### config.mk
export PLATFORM = asap7
export DESIGN_NAME = stopwatch_timer_ms
export DESIGN_NICKNAME = d
export VERILOG_FILES = /design/src/rtl/stopwatch_pkg.sv /design/src/rtl/stopwatch_timer_ms_tick.sv /design/src/rtl/stopwatch_timer_ms.sv
export SDC_FILE = /design/constraint.sdc
export NUM_CORES = 1
export LEC_CHECK = 0
export BUFFER_PORTS_ARGS = -buffer_cell BUFx2_ASAP7_75t_R
export CAP_MARGIN = 25
export CORE_MARGIN = 1
export CORE_UTILIZATION = 60
export CORNER = BC
export CTS_CLUSTER_DIAMETER = 15
export CTS_CLUSTER_SIZE = 14
export DETAILED_ROUTE_END_ITERATION = 16
export GPL_TIMING_DRIVEN = 0
export PLACE_DENSITY = 0.85
export SYNTH_ARGS = -nofsm -noshare
export SYNTH_HDL_FRONTEND = slang
export SYNTH_SLANG_ARGS = --single-unit
### constraint.sdc
# times in ps, capacitances in fF
create_clock -name clk_i -period 680 [get_ports clk_i]
set_input_delay 170 -clock clk_i [delete_from_list [all_inputs] [get_ports clk_i]]
set_output_delay 170 -clock clk_i [all_outputs]
set_load 0.5 [all_outputs]
### src/rtl/stopwatch_pkg.sv
// Shared constants for the millisecond stopwatch/timer.
// Field widths and per-field maximum values for the minute, second and
// millisecond fields. The hour field width is a parameter of the top, so
// the full time record is declared there, built from these widths.
package stopwatch_pkg;
  localparam int MS_W    = 10;
  localparam int SEC_W   = 6;
  localparam int MIN_W   = 6;
  localparam int MS_MAX  = 999;
  localparam int SEC_MAX = 59;
  localparam int MIN_MAX = 59;

  // Minute/second/millisecond part of a time value; the top prepends the hour.
  typedef struct packed {
    logic [MIN_W-1:0] min;
    logic [SEC_W-1:0] sec;
    logic [MS_W-1:0]  ms;
  } mss_t;

  localparam mss_t MSS_ZERO = '0;
endpackage

### src/rtl/stopwatch_timer_ms_tick.sv
// ms_tick_gen: prescaler that produces a one-cycle tick every CLK_DIV
// cycles while run is high.
//   clk_i, reset_i : clock, synchronous active-high reset
//   run            : count enable (counter holds while low)
//   restart        : force the count back to 0 (wins over run)
//   tick           : high in the cycle the count equals CLK_DIV-1
module ms_tick_gen #(
  parameter int CLK_DIV = 100000
) (
  input  logic clk_i,
  input  logic reset_i,
  input  logic run,
  input  logic restart,
  output logic tick
);
  localparam int CW = (CLK_DIV > 2) ? $clog2(CLK_DIV) : 1;
  localparam logic [CW-1:0] LAST = CW'(CLK_DIV - 1);

  logic [CW-1:0] cnt_q;

  always_ff @(posedge clk_i) begin
    if (reset_i || restart)  cnt_q <= '0;
    else if (run)            cnt_q <= (cnt_q == LAST) ? '0 : cnt_q + 1'b1;
  end

  assign tick = run && (cnt_q == LAST);
endmodule

### src/rtl/stopwatch_timer_ms.sv
// stopwatch_timer_ms: hh:mm:ss.mmm up/down counter with preset load,
// lap capture, end-of-count (done_o) and wrap (wrap_o) pulses.
//   inputs : clk_i, reset_i (sync, active high), start_i/stop_i/clear_i/
//            load_i/lap_i command pulses, mode_i (1 = count down),
//            *_set_i preset fields (saturated on load)
//   outputs: current time, lap time + lap_valid_o, running_o, done_o,
//            wrap_o; all registered.
module stopwatch_timer_ms
  import stopwatch_pkg::*;
#(
  parameter int CLK_DIV  = 100000,
  parameter int HOUR_W   = 5,
  parameter int HOUR_MAX = 23
) (
  input  logic              clk_i,
  input  logic              reset_i,
  input  logic              start_i,
  input  logic              stop_i,
  input  logic              clear_i,
  input  logic              load_i,
  input  logic              mode_i,
  input  logic              lap_i,
  input  logic [HOUR_W-1:0] hour_set_i,
  input  logic [MIN_W-1:0]  min_set_i,
  input  logic [SEC_W-1:0]  sec_set_i,
  input  logic [MS_W-1:0]   ms_set_i,
  output logic [HOUR_W-1:0] hour_o,
  output logic [MIN_W-1:0]  min_o,
  output logic [SEC_W-1:0]  sec_o,
  output logic [MS_W-1:0]   ms_o,
  output logic [HOUR_W-1:0] lap_hour_o,
  output logic [MIN_W-1:0]  lap_min_o,
  output logic [SEC_W-1:0]  lap_sec_o,
  output logic [MS_W-1:0]   lap_ms_o,
  output logic              lap_valid_o,
  output logic              running_o,
  output logic              done_o,
  output logic              wrap_o
);
  typedef struct packed {
    logic [HOUR_W-1:0] hour;
    mss_t              f;
  } time_t;

  localparam time_t             TIME_ZERO = '0;
  localparam logic [HOUR_W-1:0] HMAX = HOUR_W'(HOUR_MAX);
  localparam logic [MIN_W-1:0]  MNM  = MIN_W'(MIN_MAX);
  localparam logic [SEC_W-1:0]  SM   = SEC_W'(SEC_MAX);
  localparam logic [MS_W-1:0]   MSM  = MS_W'(MS_MAX);

  time_t cur_q, lap_q, set_sat, t_up, t_dn;
  logic  running_q, lap_valid_q, done_q, wrap_q;
  logic  tick, at_zero, at_max, start_go, restart;

  assign at_zero = (cur_q == TIME_ZERO);
  assign at_max  = (cur_q.hour == HMAX) && (cur_q.f.min == MNM) &&
                   (cur_q.f.sec == SM) && (cur_q.f.ms == MSM);
  // A down-count start from zero would end immediately; it is dropped.
  assign start_go = start_i && !(mode_i && at_zero);
  assign restart  = clear_i || load_i || (!stop_i && start_go);

  ms_tick_gen #(.CLK_DIV(CLK_DIV)) u_tick (
    .clk_i   (clk_i),
    .reset_i (reset_i),
    .run     (running_q),
    .restart (restart),
    .tick    (tick)
  );

  always_comb begin
    set_sat.hour  = (hour_set_i > HMAX) ? HMAX : hour_set_i;
    set_sat.f.min = (min_set_i  > MNM)  ? MNM  : min_set_i;
    set_sat.f.sec = (sec_set_i  > SM)   ? SM   : sec_set_i;
    set_sat.f.ms  = (ms_set_i   > MSM)  ? MSM  : ms_set_i;
  end

  // Carry chain: each field rolls only when all lower fields roll.
  always_comb begin
    t_up = cur_q;
    if (cur_q.f.ms != MSM)         t_up.f.ms  = cur_q.f.ms + 1'b1;
    else begin
      t_up.f.ms = '0;
      if (cur_q.f.sec != SM)       t_up.f.sec = cur_q.f.sec + 1'b1;
      else begin
        t_up.f.sec = '0;
        if (cur_q.f.min != MNM)    t_up.f.min = cur_q.f.min + 1'b1;
        else begin
          t_up.f.min = '0;
          t_up.hour  = (cur_q.hour == HMAX) ? '0 : cur_q.hour + 1'b1;
        end
      end
    end
  end

  // Borrow chain; only used when cur_q is non-zero, so hour never underflows.
  always_comb begin
    t_dn = cur_q;
    if (cur_q.f.ms != '0)          t_dn.f.ms  = cur_q.f.ms - 1'b1;
    else begin
      t_dn.f.ms = MSM;
      if (cur_q.f.sec != '0)       t_dn.f.sec = cur_q.f.sec - 1'b1;
      else begin
        t_dn.f.sec = SM;
        if (cur_q.f.min != '0)     t_dn.f.min = cur_q.f.min - 1'b1;
        else begin
          t_dn.f.min = MNM;
          t_dn.hour  = cur_q.hour - 1'b1;
        end
      end
    end
  end

  always_ff @(posedge clk_i) begin
    if (reset_i) begin
      cur_q       <= TIME_ZERO;
      lap_q       <= TIME_ZERO;
      running_q   <= 1'b0;
      lap_valid_q <= 1'b0;
      done_q      <= 1'b0;
      wrap_q      <= 1'b0;
    end else begin
      // Lap sees the value before any command on this edge.
      lap_valid_q <= lap_i;
      if (lap_i) lap_q <= cur_q;
      done_q <= 1'b0;
      wrap_q <= 1'b0;
      if (clear_i) begin
        cur_q     <= TIME_ZERO;
        running_q <= 1'b0;
      end else if (load_i) begin
        cur_q     <= set_sat;
        running_q <= 1'b0;
      end else if (stop_i) begin
        running_q <= 1'b0;
      end else if (start_i) begin
        if (start_go) running_q <= 1'b1;
      end else if (tick) begin
        if (!mode_i) begin
          cur_q  <= t_up;
          wrap_q <= at_max;
        end else if (at_zero || (t_dn == TIME_ZERO)) begin
          cur_q     <= TIME_ZERO;
          running_q <= 1'b0;
          done_q    <= 1'b1;
        end else begin
          cur_q <= t_dn;
        end
      end
    end
  end

  assign hour_o      = cur_q.hour;
  assign min_o       = cur_q.f.min;
  assign sec_o       = cur_q.f.sec;
  assign ms_o        = cur_q.f.ms;
  assign lap_hour_o  = lap_q.hour;
  assign lap_min_o   = lap_q.f.min;
  assign lap_sec_o   = lap_q.f.sec;
  assign lap_ms_o    = lap_q.f.ms;
  assign lap_valid_o = lap_valid_q;
  assign running_o   = running_q;
  assign done_o      = done_q;
  assign wrap_o      = wrap_q;
endmodule

==> results of run 1 <==
## registers in the layout (all words and copies together) (netlist names)
name,cells
min_o,6
lap_min_o,6
running_o,1
lap_valid_o,1
hour_o,5
lap_sec_o,6
sec_o,6
wrap_o,1
lap_ms_o,10
u_tick.cnt_q,17
done_o,1
ms_o,10
lap_hour_o,5
## layer usage
metal	share of wire, %	vias to the layer above	track usage (%)
M1	-	2339	-
M2	34	3309	28.23
M3	49	551	26.24
M4	14	87	4.499
M5	3.4	0	3.782
M6	0	0	0
M7	0	-	0
## worst max-delay path by stage
| stage | start | to | slack (ps) | cells past startpoint |
|---|---|---|---|---|
| floorplan | stop_i | min_o[5]$_SDFFE_PP0P_ | 349 | 8 |
| global placement | stop_i | min_o[5]$_SDFFE_PP0P_ | 316 | 9 |
| detailed placement | stop_i | min_o[5]$_SDFFE_PP0P_ | 315 | 9 |
| CTS | ms_o[0]$_SDFFE_PP0P_ | ms_o[0] | 350 | 3 |
| global route | ms_o[0]$_SDFFE_PP0P_ | ms_o[0] | 345 | 3 |
| finish | ms_o[0]$_SDFFE_PP0P_ | ms_o[0] | 349 | 3 |
## layout make-up
class                           count  share of cell area [%]
Multi-Input combinational cell    411                   51.98
Sequential cell                    75                   26.27
Timing Repair Buffer               90                   7.881
Buffer                             49                   4.483
Inverter                           77                   4.046
Tap cell                           80                   2.802
Clock buffer                       14                   2.364
Clock inverter                      2                  0.1751
## cell families (layout without fill, tap and decap cells)
logic type             count (synthesis)  after routing  share of synthesized area, %
AO/OA/AOI/OAI                        147            147                         22.95
XOR/XNOR                              27             27                         5.994
buffers and inverters                126            232                         9.828
flip-flops                            75             75                         30.27
AND/OR/NAND/NOR                      237            237                         30.96
## power by group through the flow
stage / registers, mW / clock network, mW / logic [mW]
floorplan: 0.181 / 0 / 0.0915
global placement: 0.181 / 0 / 0.113
detailed placement: 0.181 / 0 / 0.114
CTS: 0.175 / 0.138 / 0.114
global route: 0.176 / 0.143 / 0.119
finish: 0.175 / 0.138 / 0.116
## cells in the mapped netlist, drive strengths merged, types with 4 or more instances
cell type and n:
AND2 22, AND3 51, AND4 20, AND5 9, AO21 30, AO221 13, AO32 7, AOI21 10
BUF 49, DFFHQN 75, INV 77, NAND2 50, NOR2 20, OA21 23, OA211 50, OAI21 8
OR2 23, OR3 25, OR4 7, OR5 6, XNOR2 23, XOR2 4
## worst reg2reg max path: cells and delay by family (launching register included)
kind | cells | stage delay, ps
flip-flops | 1 | 53
AO/OA/AOI/OAI | 1 | 13
AND/OR/NAND/NOR | 7 | 232
==> results.yml, run 1 <==
pwr:
  p_leak_nw: 55.11
  power.density_nw_per_um2: 5150
  p_sw_uw: 121.2
  vdd_ir_drop_max_mv: 3.192
  p_seq_share_pct: 40.9
  swShare_pct: 28.27
  power.total_uw: 428.8
  p_int_uw: 307.5
  pwr-share-comb_pct: 27.0
  clock_power_share_pct: 32.1
clock_network:
  clkTransAtPathRegs_ps: 18
  clock_sinks: 75
  clock_tree.root_cell: "BUFx4"
  htreeDepth: 3
  numCtsBuffers: 9
  postCtsSetupBuffers: 0
  clk_latency_ps: 49
  cts_resized: 0
  ctsHoldBuffers: 0
  cts_buffer_depth: 2
  cts_tree: "built"
sta:
  finalClockSkew_ps: 2.783
  max_clock_freq_ghz: 3.024
  setup_viol: 0
  slew_headroom_pct: 84.04
  period_share_pct: 48.63
  drv_slew: 0
  period_needed_ps: 330.7
  timing.setup.tns_ps: 0
  fin_hold_ws_ps: 45.92
  setup_ws_ps: 349.3
  rsz0062_at_grt: "false"
  hold_viol: 0
  worst_pin_slew_ps: 51.07
critical_path:
  ff2ff_setup_slack_ps: 376
  worst_setup_path_start_kind: "flip-flop"
  r2r-end: "u_tick.cnt_q[16]$_SDFFE_PP0P_"
  ff2ff_path_depth: 8
  path_class: "reg -> out"
  worst_path_max_delay_cell: "DFFHQNx1"
  path_max_fanout: 10
  crit_top_cell: "BUFx2"
  timing.rr.start: "running_o$_SDFFE_PP0P_"
  cpLargestDelayFamily: "buffers and inverters"
  critical-path-max-stage-delay_ps: 45
  cp_data_required_time_ps: 510
  cp.arrival_ps: 161
  cp-end-kind: "output pin"
  crit_chain: "BUFx2, INVx1, BUFx2"
  cp_num_buf_inv: 3
grt:
  grt_max_degree: 13
  gr-total-overflow: 0
  grt_pass1_wl_um: 2741
  grt_pass1_vias: 5636
  grt.total_usage_pct: 12.85
cells_and_area:
  layout_common_cells: "138 x BUFx2, 77 x INVx1, 75 x DFFHQNx1"
  fillers: 679
  stdcell_count: 798
  layout.nets: 748
  antenna_cells: 0
  multi_input_area_sq_um: 43.27
  final_util_pct: 70.67
  fin_area_sq_um: 83.25
  syn2layout_area_growth_pct: 15.24
  layout_commonest_cell: "BUFx2"
  seq_area_sq_um: 21.87
  drive_gt1_share_pct: 42.76
placement:
  port-buffer-count: 90
  placed_area_sq_um: 81.14
  placedCellCount: 782
  dp_hpwl_um: 1340
  pre_cts_ws_ps: 315.1
  place_congestion: 0.6256
die:
  dieArea_sq_um: 168.3
  row_count: 40
  die_y_um: 12.97
  io_pins: 93
  start_util_pct: 61.32
  coreArea_sq_um: 117.8
  die_w_um: 12.97
logic_synthesis:
  syn_area_sq_um: 72.24
  ys_ff_latch: 75
  yosysWarnings: 1
  ys_types: 34
  avgSynthCellArea_sq_um: 0.1180
  postSynthNetCount: 647
  ys.flop_type: "DFFHQNx1"
  synth_area_leaders: "DFFHQNx1 30%, OA211x2 8.1%, AND3x1 6.1%"
  yosysTopAreaCell: "DFFHQNx1"
  synth_top_area_share_pct: 30.27
  async_flop_share_pct: 0
  synthCells: 612
  ys_seq_area_share_pct: 30.27
routing:
  drtIter0Drc: 203
  via_count: 6286
  m4_wirelength_um: 241
  via_per_inst: 7.877
  drc: 0
  drt-total-wl_um: 1777
  wl_m2_um: 600
  m3_length_um: 873
  drt.antenna.violating_nets: 0
  first_pass_iters: 4
  wl_per_cell_um: 2.227
run:
  cap_violations: 0
hold_path:
  whs_endpoint: "u_tick.cnt_q[3]$_SDFFE_PP0P_"
  holdPathStages: 2
  min_from: "u_tick.cnt_q[3]$_SDFFE_PP0P_"
  hold_class: "reg -> reg"
status:
  status: "complete, no violations"
Power figures use the tool's default switching activity.
==> run 2: changes to the inputs <==
- CORE_UTILIZATION: 60 -> 52
- PLACE_DENSITY: 0.85 -> 0.79
- clock period: 680 -> 270 ps (I/O delays scaled with it)
==> results.yml, run 2 (same netlist as run 1, synthesis figures left out) <==
status:
  status: "finished, violations left"
  violations: "negative setup slack"
die:
  row_count: 43
  die_y_um: 13.79
  die_w_um: 13.79
  io_pins: 93
  start_util_pct: 53.10
  coreArea_sq_um: 136.0
  dieArea_sq_um: 190.1
pwr:
  pwr-share-comb_pct: 30.3
  p_seq_share_pct: 43.5
  power.density_nw_per_um2: 11840
  swShare_pct: 30.42
  power.total_mw: 1.014
  p_int_uw: 705.7
  p_leak_nw: 58.62
  p_sw_uw: 308.5
  clock_power_share_pct: 26.2
  vdd_ir_drop_max_mv: 4.526
critical_path:
  worst_setup_path_start_kind: "flip-flop"
  critical-path-max-stage-delay_ps: 40
  cpLargestDelayFamily: "simple AND/OR/NAND/NOR gates"
  worst_path_max_delay_cell: "DFFHQNx1"
  r2r-end: "sec_o[4]$_SDFFE_PP0P_"
  cp_num_buf_inv: 2
  path_max_fanout: 8
  timing.rr.start: "ms_o[3]$_SDFFE_PP0P_"
  path_class: "reg -> reg"
  ff2ff_setup_slack_ps: -14
  cp_data_required_time_ps: 317
  cp-end-kind: "flip-flop"
  ff2ff_path_depth: 10
  cp.arrival_ps: 330
  crit_chain: "BUFx6f, AND5x2, AND4x1, AND3x1, XNOR2x2, AND5x2, NOR2x2, BUFx6f, AO21x1, OA211x2"
cells_and_area:
  drive_gt1_share_pct: 45.70
  fillers: 752
  syn2layout_area_growth_pct: 18.57
  final_util_pct: 62.96
  layout.nets: 774
  largest_reg_flops: 17
  largest-register: "u_tick.cnt_q"
  layout_commonest_cell: "BUFx2"
  fin_area_sq_um: 85.66
  layout_common_cells: "132 x BUFx2, 77 x INVx1, 73 x DFFHQNx1"
  stdcell_count: 830
  antenna_cells: 0
routing:
  wl_m2_um: 669
  m4_wirelength_um: 205
  m3_length_um: 906
  first_pass_iters: 4
  drc: 0
  drt-total-wl_um: 1844
  via_per_inst: 7.807
  via_count: 6480
  drtIter0Drc: 166
  drt.antenna.violating_nets: 0
  wl_per_cell_um: 2.222
placement:
  port-buffer-count: 90
  placed_area_sq_um: 81.39
  placedCellCount: 788
  pre_cts_ws_ps: -27.19
  dp_hpwl_um: 1368
  place_congestion: 0.6112
sta:
  setup_viol: 15
  hold_viol: 0
  slew_headroom_pct: 83.75
  fin_hold_ws_ps: 41.88
  finalClockSkew_ps: 2.843
  drv_slew: 0
  period_share_pct: 105.0
  setup_ws_ps: -13.60
  period_needed_ps: 283.6
  worst_pin_slew_ps: 51.99
  max_clock_freq_ghz: 3.526
  timing.setup.tns_ps: -103.2
  rsz0062_at_grt: "true"
clock_network:
  htreeDepth: 3
  numCtsBuffers: 9
  cts_buffer_depth: 2
  cts_tree: "built"
  clk_latency_ps: 48
  clkTransAtPathRegs_ps: 18
  clock_sinks: 75
  clock_tree.root_cell: "BUFx4"
  ctsHoldBuffers: 0
grt:
  grt_pass1_vias: 5766
  grt_pass1_wl_um: 2820
  gr-total-overflow: 0
  grt.total_usage_pct: 11.53
  grt_max_degree: 13
hold_path:
  whs_endpoint: "ms_o[8]$_SDFFE_PP0P_"
  min_from: "start_i"
  hold_class: "in -> reg"
  holdPathStages: 3
run:
  cap_violations: 0
run 2: area by class of cell:
class	count	area, sq um	area share, %
clock buffer	12	1.225	1.430
timing repair buffer	117	8.981	10.49
sequential	75	21.90	25.57
multi-input combinational	411	43.55	50.84
tap	86	2.508	2.928
clock inverter	4	0.2916	0.3404
buffer	48	3.835	4.477
inverter	77	3.368	3.932
run 2: worst max path at each step:
| stage | startpoint | endpoint | slack [ps] | cells past startpoint |
|---|---|---|---|---|
| floorplan | running_o$_SDFFE_PP0P_ | u_tick.cnt_q[16]$_SDFFE_PP0P_ | -11 | 8 |
| global placement | ms_o[2]$_SDFFE_PP0P_ | sec_o[4]$_SDFFE_PP0P_ | -26 | 11 |
| detailed placement | ms_o[2]$_SDFFE_PP0P_ | sec_o[4]$_SDFFE_PP0P_ | -27 | 11 |
| CTS | ms_o[3]$_SDFFE_PP0P_ | sec_o[4]$_SDFFE_PP0P_ | -7 | 10 |
| global route | ms_o[3]$_SDFFE_PP0P_ | sec_o[4]$_SDFFE_PP0P_ | -16 | 10 |
| finish | ms_o[3]$_SDFFE_PP0P_ | sec_o[4]$_SDFFE_PP0P_ | -14 | 10 |
run 2: power groups by stage:
stage / Combinational (mW) / Sequential [mW] / Clock, mW
after floorplan: 0.231 / 0.456 / 0
after global routing: 0.316 / 0.442 / 0.279
after global placement: 0.285 / 0.457 / 0
after CTS: 0.302 / 0.442 / 0.265
final: 0.307 / 0.442 / 0.266
after detailed placement: 0.287 / 0.457 / 0
run 2: metal layers:
layer / GRT usage (%) / share of wire (%)
M4: 2.651 / 11
M3: 23.77 / 49
M6: 0 / 0
M2: 25.87 / 36
M5: 3.632 / 3.4
M7: 0 / 0
run 2: repair_timing:
| item | 4_1_cts | 5_1_grt |
|---|---|---|
| gates resized for setup | 13 | 2 |
| gates cloned | 1 | 0 |
| pin swaps | 13 | 14 |
| setup buffers | 19 | 7 |
| endpoints found under the setup margin | 28 | 23 |
run 2: tightest hold or removal path: cells and delay by family:
family | cells | cell delay [ps]
and+or+nand+nor | 1 | 15
AOI/OAI and AO/OA | 1 | 6
buffers and inverters | 1 | 13
